## src/rtl/sprite_pkg.sv

```systemverilog
// Shared constants and pipeline tag types for the two-player sprite ROM arbiter.
package sprite_pkg;

    localparam int ADDR_W_DEF = 12;
    localparam int DATA_W_DEF = 12;

    localparam logic P1 = 1'b0;
    localparam logic P2 = 1'b1;

    typedef logic tag_t;

    typedef struct packed {
        logic valid;
        tag_t tag;
    } pipe_ent_t;

endpackage

```

## src/rtl/sprite_tag_pipe.sv

```systemverilog
// Delay line carrying {valid, tag} alongside the external ROM so responses can be
// steered to the requesting player when the ROM word arrives.
module sprite_tag_pipe
    import sprite_pkg::*;
#(
    parameter int DEPTH = 1
) (
    input  logic      clk,
    input  logic      rst_l,
    input  pipe_ent_t in_ent,
    output pipe_ent_t out_ent
);

    pipe_ent_t stage_q [DEPTH];
    pipe_ent_t stage_d [DEPTH];

    always_comb begin
        stage_d[0] = in_ent;
        for (int i = 1; i < DEPTH; i++) begin
            stage_d[i] = stage_q[i-1];
        end
    end

    always_ff @(posedge clk) begin
        if (!rst_l) begin
            for (int i = 0; i < DEPTH; i++) begin
                stage_q[i] <= '0;
            end
        end else begin
            for (int i = 0; i < DEPTH; i++) begin
                stage_q[i] <= stage_d[i];
            end
        end
    end

    assign out_ent = stage_q[DEPTH-1];

endmodule

```

## src/rtl/sprite_rom_arbiter.sv

```systemverilog
// Two-player arbiter in front of a shared external sprite ROM (round-robin by default).
// Define SPRITE_ARB_FIXED_PRIO_EN to make player 1 always win contention.
module sprite_rom_arbiter
    import sprite_pkg::*;
#(
    parameter int ADDR_W  = ADDR_W_DEF,
    parameter int DATA_W  = DATA_W_DEF,
    parameter int ROM_LAT = 1
) (
    input  logic              clk,
    input  logic              rst_l,
    input  logic              arb_en,
    input  logic [1:0]        req_valid,
    output logic [1:0]        req_ready,
    input  logic [ADDR_W-1:0] req_addr0,
    input  logic [ADDR_W-1:0] req_addr1,
    output logic              rom_en,
    output logic [ADDR_W-1:0] rom_addr,
    input  logic [DATA_W-1:0] rom_data,
    output logic [1:0]        rsp_valid,
    output logic [DATA_W-1:0] rsp_data
);

    logic              grant_vld;
    tag_t              grant_idx;
    logic              contend_pick;

    logic              rom_en_q,   rom_en_d;
    logic [ADDR_W-1:0] rom_addr_q, rom_addr_d;
    tag_t              rom_tag_q,  rom_tag_d;
    logic [1:0]        rsp_valid_q, rsp_valid_d;
    logic [DATA_W-1:0] rsp_data_q,  rsp_data_d;

    pipe_ent_t         pipe_in;
    pipe_ent_t         pipe_out;

`ifdef SPRITE_ARB_FIXED_PRIO_EN
    assign contend_pick = P1;
`else
    tag_t last_grant_q, last_grant_d;

    // Reset value P2 means player 1 wins the first contention.
    assign contend_pick = ~last_grant_q;

    always_comb begin
        last_grant_d = last_grant_q;
        if (grant_vld) begin
            last_grant_d = grant_idx;
        end
    end

    always_ff @(posedge clk) begin
        if (!rst_l) begin
            last_grant_q <= P2;
        end else begin
            last_grant_q <= last_grant_d;
        end
    end
`endif

    always_comb begin
        grant_vld = 1'b0;
        grant_idx = P1;
        if (rst_l && arb_en) begin
            case (req_valid)
                2'b01: begin
                    grant_vld = 1'b1;
                    grant_idx = P1;
                end
                2'b10: begin
                    grant_vld = 1'b1;
                    grant_idx = P2;
                end
                2'b11: begin
                    grant_vld = 1'b1;
                    grant_idx = contend_pick;
                end
                default: begin
                    grant_vld = 1'b0;
                    grant_idx = P1;
                end
            endcase
        end
    end

    // A grant implies the requester is valid, so ready high is always an accept.
    always_comb begin
        req_ready = 2'b00;
        if (grant_vld) begin
            req_ready = (grant_idx == P2) ? 2'b10 : 2'b01;
        end
    end

    always_comb begin
        rom_en_d   = grant_vld;
        rom_addr_d = rom_addr_q;
        rom_tag_d  = rom_tag_q;
        if (grant_vld) begin
            rom_addr_d = (grant_idx == P2) ? req_addr1 : req_addr0;
            rom_tag_d  = grant_idx;
        end
    end

    assign pipe_in = '{valid: rom_en_q, tag: rom_tag_q};

    sprite_tag_pipe #(
        .DEPTH (ROM_LAT)
    ) u_tag_pipe (
        .clk     (clk),
        .rst_l   (rst_l),
        .in_ent  (pipe_in),
        .out_ent (pipe_out)
    );

    always_comb begin
        rsp_valid_d = 2'b00;
        rsp_data_d  = rsp_data_q;
        if (pipe_out.valid) begin
            rsp_valid_d = (pipe_out.tag == P2) ? 2'b10 : 2'b01;
            rsp_data_d  = rom_data;
        end
    end

    always_ff @(posedge clk) begin
        if (!rst_l) begin
            rom_en_q    <= 1'b0;
            rom_addr_q  <= '0;
            rom_tag_q   <= P1;
            rsp_valid_q <= 2'b00;
            rsp_data_q  <= '0;
        end else begin
            rom_en_q    <= rom_en_d;
            rom_addr_q  <= rom_addr_d;
            rom_tag_q   <= rom_tag_d;
            rsp_valid_q <= rsp_valid_d;
            rsp_data_q  <= rsp_data_d;
        end
    end

    assign rom_en    = rom_en_q;
    assign rom_addr  = rom_addr_q;
    assign rsp_valid = rsp_valid_q;
    assign rsp_data  = rsp_data_q;

endmodule
```

## config.mk

```make
export PLATFORM = ihp-sg13g2
export DESIGN_NAME = sprite_rom_arbiter
export DESIGN_NICKNAME = d
export VERILOG_FILES = /design/src/rtl/sprite_pkg.sv /design/src/rtl/sprite_tag_pipe.sv /design/src/rtl/sprite_rom_arbiter.sv
export SDC_FILE = /design/constraint.sdc
export NUM_CORES = 1
export LEC_CHECK = 0
export BUFFER_PORTS_ARGS = -buffer_cell sg13g2_buf_2
export CAP_MARGIN = 40
export CORE_ASPECT_RATIO = 0.8
export CORE_MARGIN = 24
export CORE_UTILIZATION = 35
export CTS_CLUSTER_DIAMETER = 120
export DETAILED_ROUTE_END_ITERATION = 12
export GPL_ROUTABILITY_DRIVEN = 0
export GPL_TIMING_DRIVEN = 0
export PLACE_DENSITY = 0.7
export SYNTH_ARGS = -nofsm -noshare
export SYNTH_HDL_FRONTEND = slang
export SYNTH_SLANG_ARGS = --single-unit
```

## constraint.sdc

```tcl
create_clock -name clk -period 1.2 [get_ports clk]
set_input_delay 0.06 -clock clk [delete_from_list [all_inputs] [get_ports clk]]
set_output_delay 0.06 -clock clk [all_outputs]
set_load 0.03 [all_outputs]
```

* Word level (Yosys, flattened, before mapping)
Memories as Yosys holds them, arrays and structs flattened. Index checks and enable logic that the tools add are counted. W data, S select, Z words.
Storage, ports and cells: memories 1, bits in latches 0, memory bits (writable) 2, output and inout port bits 29, word-level logic and storage cells 27, input bits 41, ROM bits 0, register bits 29
Memory list:
- u_tag_pipe.stage_q | depth 1, width 2, read ports 1, clocked after memory_dff 0, wr ports 1, RTL line sprite_tag_pipe.sv:14 | pipe_ent_t stage_q [DEPTH];
Cells by class: multipliers 0, shifts and indexed selects 0, multiplexer cells 12, div/mod/pow operators 0, reduce and logical (&&, ||, !) cells 4, $add $sub $neg 0, magnitude comparators 0, equal/unequal tests 3, bitwise operators 1
Operators with widths (count):
- $mux W12 | 1
- $mux W2 | 4
- $mux W1 | 6
- $eq A2 B2 Y1 const B | 2
- $reduce_or A3 Y1 | 1
- $eq A2 B1 Y1 const B | 1
- $pmux W1 S2 | 1
- $reduce_and A2 Y1 | 1
- $reduce_or A2 Y1 | 1
- $logic_and A1 B1 Y1 | 1
- $not A1 Y1 | 1

* Logic depth before layout (Yosys ltp)
Gate-level depths: netlist of the first run.
depth after elaboration 5, gate-level depth with buffers 6, mapped depth without buffers 4

* Modules after synthesis
A second synthesis of the first run with hierarchy kept.
Second synthesis, totals: cells, all modules 141, area, all modules 2708.9 um^2
By module, submodules not included:
- sprite_rom_arbiter | area each 2585.5 um^2, times used 1, seq. area each 1420.7 um^2, cells each 136
- sprite_tag_pipe | area each 123.4 um^2, times used 1, seq. area each 98.0 um^2, cells each 5

* Least setup slack after synthesis of the first run
Ideal clock, no wire load.
path type register to register, start point reg last_grant_q, end point reg rom_addr_q[10] (netlist: rom_addr[10]), path slack 0.316 ns, arrival 0.766 ns, clock period less this slack 0.884 ns, required time 1.083 ns, stages on the path, launching flop included 6, buffers on the path 1, setup time 0.117 ns, cells stage by stage dfrbpq_1 > nand2_2 > nand4_1 > buf_4 > a221oi_1 > a21o_1
On the way: cells in the longest elaborated chain, start to end 4
RTL lines:
- from (decl) | RTL line sprite_rom_arbiter.sv:40 | tag_t last_grant_q, last_grant_d;
- from (signal assigned) | RTL line sprite_rom_arbiter.sv:56 | last_grant_q <= last_grant_d;
- $not A1 Y1 | RTL line sprite_rom_arbiter.sv:43 | assign contend_pick = ~last_grant_q;
- $pmux W1 S2 | RTL line sprite_rom_arbiter.sv:65 | case (req_valid)
- $mux W1 | RTL line sprite_rom_arbiter.sv:64 | if (rst_l && arb_en) begin
- $mux W12 | RTL line sprite_rom_arbiter.sv:99 | rom_addr_d = (grant_idx == P2) ? req_addr1 : req_addr0;
- to (signal assigned) | RTL line sprite_rom_arbiter.sv:133 | rom_addr_q <= rom_addr_d;
- to (decl) | RTL line sprite_rom_arbiter.sv:29 | logic [ADDR_W-1:0] rom_addr_q, rom_addr_d;
No other way between the ends. A chain may end at the register's enable or synchronous reset.

* Worst setup path after layout of the first run
start point reg last_grant_q, end point reg rom_addr_q[4] (netlist: rom_addr[4])
The elaborated chain is that of the path after synthesis.

==> impl_metrics.csv, run 1 <==
group,metric,value,unit
status,outcome,"complete, no violations",
cts,cts.sinks,31,
sta,fmax,939,MHz
cts,cts.htree.levels,3,
critical_path,regToRegStartpoint,"last_grant_q",
sta,tightest_slew,211,ps
route,wl_per_cell,24.5,µm
logic_synthesis,netlist_area,0.00265,mm²
critical_path,cp.arrival,1160,ps
route,drc,0,
finish,area_delta_synth_final,39.2,%
floorplan,fp.dieW,145,µm
critical_path,cp.required,1290,ps
route,avgViaCountPerCell,4.77,
finish,final_common_cell,"buf_2",
finish,drive_gt1_frac,0.324,
logic_synthesis,syn_inst,139,
floorplan,initial_core_util,0.380,
min_path,hold_path_end,"rom_en",
power_and_ir_drop,seqPwrFrac,0.666,
finish,register_area,0.00152,mm²
power_and_ir_drop,combPwrFrac,0.104,
logic_synthesis,ys_ff_latch,31,
power_and_ir_drop,p_sw_frac,0.167,
critical_path,r2r_end,"rom_addr[4]",
cts,cts_tree,"built",
global_route,grt_max_degree,9,
placement,hpwl,5350,µm
route,route.antenna.remaining_nets,0,
logic_synthesis,avgSynthCellArea,19.0,µm²
finish,multi_input_area,943,µm²
global_route,track_usage,0.0492,
sta,min_period,1060,ps
sta,max_slew_margin,0.916,
logic_synthesis,ys_types,21,
floorplan,fp.coreArea,0.00696,mm²
min_path,min_path_cells,3,
cts,cts_made_buffers,9,
sta,drv_fanout,0,
global_route,antenna_found_initial,0,
critical_path,worstPathMaxFanout,8,
route,firstDrtPassIters,4,
cts,cts_buffer_depth,2,
sta,skew,5.43,ps
finish,nets,298,
power_and_ir_drop,ir_worst_vdd,0.00427,V
min_path,holdCritStartpoint,"req_valid[0]",
floorplan,die_h,126,µm
critical_path,r2r_slack,140,ps
min_path,hp-class,"in -> reg",
job,drv.max_cap_violation_count,0,
placement,port_buffers,68,
global_route,grt_pass1_vias,1396,
critical_path,crit_type,"reg -> reg",
cts,clk_latency,220,ps
power_and_ir_drop,p_leak,221,nW
sta,setup_viol,0,
global_route,overflow,0,
sta,hold_viol_final,0,
finish,antennaDiodeCount,0,
finish,final_cell_mix,"buf_2 (71), dfrbpq_1 (31), tiehi (31), nand2_1 (18)",
power_and_ir_drop,power_frac_clock,0.231,
route,wirelength,6280,µm
sta,slew_violations,0,
floorplan,ios,70,
finish,nFillCells,425,
global_route,grt_pass1_wl,9670,µm
floorplan,taps,0,
cts,root_buffer,"buf_4",
sta,rsz0062_at_grt,"false",
critical_path,worst_setup_path_start_kind,"flop",
logic_synthesis,yosysWarnings,1,
sta,finalSetupTns,0,ps
floorplan,die-area,0.0183,mm²
power_and_ir_drop,power.switching,0.367,mW
sta,timing.hold.ws,72.6,ps
critical_path,worstRegToRegCells,6,
critical_path,end_kind,"flop",
logic_synthesis,yosysSeqAreaShare,0.574,
cts,path_clk_slew,40,ps
route,via_count,1221,
power_and_ir_drop,p_per_area,595,mW/mm²
floorplan,rows,19,
route,drtIter0Drc,60,
sta,min_period_over_period,0.887,
power_and_ir_drop,p_int,1.83,mW
-- layer usage --
| metal | wire length [µm] | share of wire | global-route usage |
|---|---|---|---|
| Metal4 | 24 | 0.0038 | 0 |
| Metal2 | 3770 | 0.60 | 0.130 |
| Metal3 | 2480 | 0.40 | 0.0742 |
| Metal5 | 0 | 0 | 0 |
-- worst max path at each step --
stage	endpoint	cells after the start	from
global route	rom_addr[2]	6	last_grant_q
detailed placement	rom_addr[4]	6	last_grant_q
floorplan	rom_addr[10]	5	last_grant_q
finish	rom_addr[4]	6	last_grant_q
global placement	rom_addr[6]	5	last_grant_q
CTS	rom_addr[4]	6	last_grant_q
-- through the flow --
step                       util  area, µm²  setup WS [ps]  instances  total power, mW
final                     0.529       3690            135        256             2.19
after global routing      0.529       3690           36.8        256             2.29
after CTS                 0.528       3680           5.62        255             2.22
after detailed placement  0.508       3540           25.8        245             1.70
after global placement    0.500       3480            173        237             1.69
after floorplan               -       2860            316        169             1.60
-- cell usage after synthesis --
master    instances  area share
a221oi_1         12       0.066
and4_1            1      0.0055
buf_2             2      0.0069
buf_4             1      0.0055
nor2b_1           2      0.0069
a21o_1           12       0.058
and3_1            1      0.0048
mux2_1           12       0.082
nand2_1          18       0.049
nand4_1           1      0.0041
tiehi             1      0.0027
nand2_2           1      0.0041
nor2_1            4       0.011
o21ai_1           1      0.0034
inv_1            13       0.027
nand2b_1          1      0.0034
buf_8             1      0.0089
buf_1             7       0.019
and2_1           15       0.051
dfrbpq_1         31        0.57
a21oi_1           2      0.0069
-- sequential cells by signal, indices dropped and copies added (netlist names) --
name	cells
rsp_data	12
rsp_valid	2
last_grant_q	1
rom_addr	12
rom_tag_q	1
u_tag_pipe.stage_q	2
rom_en	1
-- area by class of cell --
class	count	share of cell area
tie cells	31	0.0611
clock buffers	9	0.0355
flip-flops and latches	31	0.412
repair buffers	77	0.186
multi-input cells	83	0.256
clock inverters	1	0.00148
plain buffers	11	0.0290
inverters	13	0.0192
-- worst max-delay path, cell delays in order (launching register included) --
cell	delay, ps
dfrbpq_1	200
nand2_2	40
nand4_1	140
buf_4	130
buf_1	140
a221oi_1	180
a21o_1	110
-- kinds of logic after synthesis --
group           after synthesis  synth area share
compound gates               27             0.134
buf+inv                      24            0.0672
flops                        31             0.574
mux                          12            0.0822
other cells                   1           0.00274
simple gates                 44             0.141
-- power groups by stage --
stage / Clock, mW / Combinational [mW] / Sequential (mW)
2_1_floorplan: 0 / 0.0918 / 1.51
3_3_place_gp: 0 / 0.218 / 1.47
3_5_place_dp: 0 / 0.229 / 1.48
4_1_cts: 0.528 / 0.230 / 1.46
5_1_grt: 0.572 / 0.254 / 1.46
6_report: 0.506 / 0.227 / 1.46
-- what timing repair did --
action	CTS	global route
setup buffers	0	1
setup endpoints to repair	0	9
hold buffers	0	0
resized for setup	0	1
Power figures use the tool's default switching activity.
==> run 2: changes to the inputs <==
--- a/config.mk
+++ b/config.mk
@@ -7,14 +7,17 @@
 export LEC_CHECK = 0
 export BUFFER_PORTS_ARGS = -buffer_cell sg13g2_buf_2
 export CAP_MARGIN = 40
+export CELL_PAD_IN_SITES_DETAIL_PLACEMENT = 0
+export CELL_PAD_IN_SITES_GLOBAL_PLACEMENT = 2
 export CORE_ASPECT_RATIO = 0.8
 export CORE_MARGIN = 24
-export CORE_UTILIZATION = 35
+export CORE_UTILIZATION = 31
 export CTS_CLUSTER_DIAMETER = 120
 export DETAILED_ROUTE_END_ITERATION = 12
 export GPL_ROUTABILITY_DRIVEN = 0
 export GPL_TIMING_DRIVEN = 0
-export PLACE_DENSITY = 0.7
+export PLACE_DENSITY = 0.9
+export REMOVE_ABC_BUFFERS = 1
 export SYNTH_ARGS = -nofsm -noshare
 export SYNTH_HDL_FRONTEND = slang
 export SYNTH_SLANG_ARGS = --single-unit
==> impl_metrics.csv, run 2 (synthesis results as in run 1) <==
group,metric,value,unit
route,firstDrtPassIters,4,
cts,cts.htree.levels,3,
critical_path,r2r_slack,240,ps
finish,antennaDiodeCount,0,
cts,cts_tree,"built",
cts,path_clk_slew,40,ps
critical_path,cp.arrival,960,ps
route,drc,0,
global_route,grt_pass1_vias,1395,
finish,area_delta_synth_final,37.5,%
cts,cts_made_buffers,9,
sta,fmax,981,MHz
cts,clk_latency,220,ps
cts,cts.sinks,31,
floorplan,ios,70,
global_route,antenna_found_initial,0,
power_and_ir_drop,ir_worst_vdd,0.00712,V
sta,rsz0062_at_grt,"false",
status,outcome,"complete, no violations",
floorplan,fp.dieW,151,µm
cts,postCtsResizedCells,0,
sta,finalSetupTns,0,ps
route,avgViaCountPerCell,4.76,
global_route,grt_max_degree,9,
job,drv.max_cap_violation_count,0,
finish,nFillCells,515,
sta,setup_viol,0,
sta,min_period_over_period,0.850,
power_and_ir_drop,p_per_area,604,mW/mm²
critical_path,crit_type,"in -> out",
sta,drv_fanout,0,
critical_path,end_kind,"primary output",
finish,drive_gt1_frac,0.320,
global_route,track_usage,0.0457,
global_route,overflow,0,
finish,nets,295,
sta,skew,6.69,ps
floorplan,taps,0,
floorplan,die-area,0.0198,mm²
power_and_ir_drop,p_leak,299,nW
critical_path,cp.required,1140,ps
floorplan,initial_core_util,0.323,
global_route,grt_pass1_wl,9680,µm
finish,final_cell_mix,"buf_2 (71), dfrbpq_1 (31), tiehi (31), nand2_1 (18), and2_1 (15)",
cts,postCtsHoldBufs,0,
finish,register_area,0.00152,mm²
finish,final_util,0.444,
sta,hold_viol_final,0,
floorplan,die_h,131,µm
route,drtIter0Drc,71,
sta,slew_violations,0,
finish,final_common_cell,"buf_2",
critical_path,worstPathMaxFanout,8,
min_path,hp-class,"in -> reg",
route,route.antenna.remaining_nets,0,
sta,max_slew_margin,0.910,
route,via_count,1205,
cts,root_buffer,"buf_4",
cts,cts_setup_buffers,0,
placement,hpwl,5320,µm
sta,min_period,1020,ps
critical_path,worst_setup_path_start_kind,"input pin",
route,wl_per_cell,25.6,µm
floorplan,fp.coreArea,0.00819,mm²
cts,cts_buffer_depth,2,
route,wirelength,6480,µm
sta,tightest_slew,227,ps
floorplan,rows,21,
finish,multi_input_area,943,µm²
placement,port_buffers,69,
[run 2: critical path, stage by stage]
cell     delay, ps
buf_2           70
buf_1          180
buf_2          180
nand4_1        140
buf_2          170
inv_1           40
buf_2          110
[run 2: power by group]
group          total (mW)  switching, mW  internal [mW]
logic               0.223          0.124         0.0994
registers            1.46         0.0133           1.45
clock network       0.516          0.240          0.276
total                2.20          0.377           1.82
[run 2: final cells by class]
cell class	count	share of cell area
sequential	31	0.417
multi-input combinational	83	0.259
timing repair buffer	85	0.205
tie	31	0.0618
clock buffer	9	0.0359
inverter	13	0.0194
clock inverter	1	0.00150
[run 2: stage by stage]
step                      worst slack [ps]  cells  power (mW)  hold slack, ps  cell area (µm²)
after floorplan                        159    158        1.58             124             2760
after CTS                             46.2    253        2.22            41.5             3640
after global placement                -272    227        1.69             240             3380
final                                  181    253        2.20            58.3             3640
after global routing                  40.5    253        2.30            46.0             3640
after detailed placement              -149    243        1.70             239             3500
[run 2: final timing paths]
kind	from	endpoint	depth (start not counted)
worst min register to register	u_tag_pipe.stage_q[0][0]	rsp_valid[0]	1
worst max-delay path	req_valid[1]	req_ready[1]	7
worst max register to register	last_grant_q	rom_addr[10]	5
worst min-delay path	req_valid[0]	rom_en	3
[run 2: layer usage]
metal	wire length (µm)	GRT usage
Metal4	22	0
Metal3	2580	0.0675
Metal2	3880	0.122
Metal5	0	0
==> run 3: changes to the inputs <==
--- a/config.mk
+++ b/config.mk
@@ -5,18 +5,19 @@
 export SDC_FILE = /design/constraint.sdc
 export NUM_CORES = 1
 export LEC_CHECK = 0
+export ABC_AREA = 1
 export BUFFER_PORTS_ARGS = -buffer_cell sg13g2_buf_2
 export CAP_MARGIN = 40
 export CELL_PAD_IN_SITES_DETAIL_PLACEMENT = 0
 export CELL_PAD_IN_SITES_GLOBAL_PLACEMENT = 2
 export CORE_ASPECT_RATIO = 0.8
 export CORE_MARGIN = 24
-export CORE_UTILIZATION = 31
+export CORE_UTILIZATION = 29
 export CTS_CLUSTER_DIAMETER = 120
 export DETAILED_ROUTE_END_ITERATION = 12
 export GPL_ROUTABILITY_DRIVEN = 0
 export GPL_TIMING_DRIVEN = 0
-export PLACE_DENSITY = 0.9
+export PLACE_DENSITY = 0.88
 export REMOVE_ABC_BUFFERS = 1
 export SYNTH_ARGS = -nofsm -noshare
 export SYNTH_HDL_FRONTEND = slang
==> constraint.sdc (replaced) <==
create_clock -name clk -period 1 [get_ports clk]
set_input_delay 0.05 -clock clk [delete_from_list [all_inputs] [get_ports clk]]
set_output_delay 0.05 -clock clk [all_outputs]
set_load 0.03 [all_outputs]
==> impl_metrics.csv, run 3 <==
group,metric,value,unit
status,outcome,"complete, no violations",
finish,nFillCells,588,
min_path,hp-class,"in -> reg",
critical_path,crit_chain,"a21oi_2 -> buf_1 -> nor2_2 -> buf_2",
route,wirelength,6760,µm
logic_synthesis,ys_ff_latch,31,
logic_synthesis,synth_top_area_frac,0.549,
finish,antennaDiodeCount,0,
critical_path,cp.arrival,820,ps
job,drv.max_cap_violation_count,0,
critical_path,worstPathMaxFanout,3,
min_path,min_path_cells,3,
logic_synthesis,netlist_area,0.00277,mm²
sta,min_period_over_period,0.870,
sta,tightest_slew,215,ps
floorplan,taps,0,
cts,root_buffer,"buf_4",
route,drtIter0Drc,79,
global_route,grt_max_degree,9,
critical_path,max_stage_delay,190,ps
critical_path,cp_num_buf_inv,2,
global_route,overflow,0,
sta,hold_viol_final,0,
floorplan,die-area,0.0213,mm²
cts,cts.sinks,31,
global_route,grt_pass1_vias,1478,
route,route.antenna.remaining_nets,0,
critical_path,end_kind,"primary output",
power_and_ir_drop,p_int,2.21,mW
sta,finalSetupTns,0,ps
sta,max_slew_margin,0.914,
cts,cts_buffer_depth,2,
finish,final_cell_mix,"buf_2 (70), inv_1 (45), nand2_1 (35), tiehi (31)",
route,via_count,1416,
critical_path,cp.required,950,ps
critical_path,regToRegStartpoint,"last_grant_q",
placement,hpwl,5430,µm
floorplan,rows,22,
cts,cts_tree,"built",
power_and_ir_drop,p_sw_frac,0.182,
sta,min_period,870,ps
logic_synthesis,ys.flop_type,"dfrbpq_1",
sta,skew,6.24,ps
min_path,hold_path_end,"rsp_data[7]",
global_route,track_usage,0.0436,
cts,clk_latency,220,ps
floorplan,initial_core_util,0.305,
route,firstDrtPassIters,4,
power_and_ir_drop,ir_worst_vdd,0.00997,V
cts,path_clk_slew,40,ps
logic_synthesis,yosysSeqAreaShare,0.549,
critical_path,r2r_end,"rom_addr[6]",
sta,rsz0062_at_grt,"false",
floorplan,ios,70,
sta,setup_viol,0,
global_route,antenna_found_initial,0,
power_and_ir_drop,power_frac_clock,0.234,
floorplan,fp.coreArea,0.00906,mm²
min_path,holdCritStartpoint,"rom_data[7]",
critical_path,worst_setup_path_start_kind,"flop",
finish,nets,356,
finish,drive_gt1_frac,0.322,
sta,drv_fanout,0,
logic_synthesis,yosys-top-cells-area,"dfrbpq_1 (55%), a21oi_1 (9.8%), nand2_1 (9.4%), inv_1 (8.7%), a21oi_2 (4.7%)",
finish,multi_input_area,882,µm²
logic_synthesis,syn_inst,185,
placement,port_buffers,69,
logic_synthesis,netlist_top_cells_count,"inv_1 (44), nand2_1 (36), dfrbpq_1 (31)",
finish,final_common_cell,"buf_2",
critical_path,slowest_stage,"dfrbpq_2",
floorplan,fp.dieW,157,µm
sta,slew_violations,0,
sta,fmax,1150,MHz
cts,cts.htree.levels,3,
finish,register_area,0.00152,mm²
route,avgViaCountPerCell,4.51,
logic_synthesis,avgSynthCellArea,14.9,µm²
route,drc,0,
logic_synthesis,ys_types,17,
finish,area_delta_synth_final,44.8,%
floorplan,die_h,135,µm
placement,dp_cells,290,
critical_path,worstRegToRegCells,6,
cts,cts_made_buffers,9,
power_and_ir_drop,power.switching,0.494,mW
logic_synthesis,yosysWarnings,1,
finish,fin_cells,314,
global_route,grt_pass1_wl,9660,µm
critical_path,r2r_slack,130,ps
logic_synthesis,yosysMostFrequentCell,"inv_1",
power_and_ir_drop,seqPwrFrac,0.649,
route,wl_per_cell,21.5,µm
critical_path,critPathTopFamily,"buffers and inverters",
power_and_ir_drop,combPwrFrac,0.116,
logic_synthesis,synth_top_cell_by_area,"dfrbpq_1",
critical_path,crit_type,"reg -> out",
power_and_ir_drop,p_leak,332,nW
power_and_ir_drop,p_per_area,676,mW/mm²
run 3: per-stage QoR:
step | instance area [µm²] | setup slack [ps] | power (mW) | hold WS (ps) | util
final | 4000 | 130 | 2.71 | 17.9 | 0.442
after global routing | 4000 | 41.8 | 2.82 | 3.88 | 0.442
after CTS | 3980 | 12.4 | 2.73 | 5.00 | 0.439
after detailed placement | 3620 | -183 | 2.06 | 222 | 0.399
after global placement | 3490 | -426 | 2.04 | 220 | 0.386
after floorplan | 2870 | -0.415 | 1.92 | 129 | -
run 3: worst max-delay path by stage:
| stage | from | endpoint | depth (start not counted) |
|---|---|---|---|
| 2_1_floorplan | last_grant_q | rom_addr[10] | 5 |
| 5_1_grt | rst_l | req_ready[0] | 8 |
| 3_3_place_gp | last_grant_q | rom_addr[1] | 5 |
| 6_report | last_grant_q | req_ready[0] | 4 |
| 3_5_place_dp | rst_l | rom_addr[3] | 10 |
| 4_1_cts | last_grant_q | rom_addr[1] | 7 |
run 3: cell type report:
| cell class | instances | share of cell area |
|---|---|---|
| flip-flops and latches | 31 | 0.380 |
| repair buffers | 100 | 0.248 |
| multi-input cells | 97 | 0.220 |
| inverters | 45 | 0.0616 |
| tie cells | 31 | 0.0562 |
| clock buffers | 9 | 0.0326 |
| clock inverters | 1 | 0.00136 |
run 3: repair_timing:
item | in CTS | in global routing
pin swaps | 0 | 1
hold endpoints to repair | 11 | 1
endpoints found under the setup margin | 13 | 10
setup buffers | 2 | 1
hold buffers | 11 | 1
resized for setup | 6 | 7
run 3: worst min-delay path, stage by stage:
cell and delay, ps:
buf_2 60, inv_1 30, a21oi_1 70
run 3: metal layers:
| metal | wire [µm] | global-route usage |
|---|---|---|
| Metal2 | 4030 | 0.113 |
| Metal3 | 2710 | 0.0666 |
| Metal5 | 0 | 0 |
| Metal4 | 22 | 0 |
run 3: cell families (layout without fill, tap and decap cells):
group | Yosys count | count (layout) | share of synthesized area
simple gates | 46 | 46 | 0.133
compound gates | 51 | 51 | 0.185
buf+inv | 56 | 155 | 0.131
other cells | 1 | 31 | 0.00262
flops | 31 | 31 | 0.549
run 3: power by group through the flow:
stage | Clock [mW] | Combinational, mW | Sequential [mW]
floorplan | 0 | 0.0995 | 1.82
global placement | 0 | 0.259 | 1.78
detailed placement | 0 | 0.281 | 1.78
CTS | 0.660 | 0.317 | 1.76
global route | 0.704 | 0.351 | 1.76
finish | 0.634 | 0.315 | 1.76
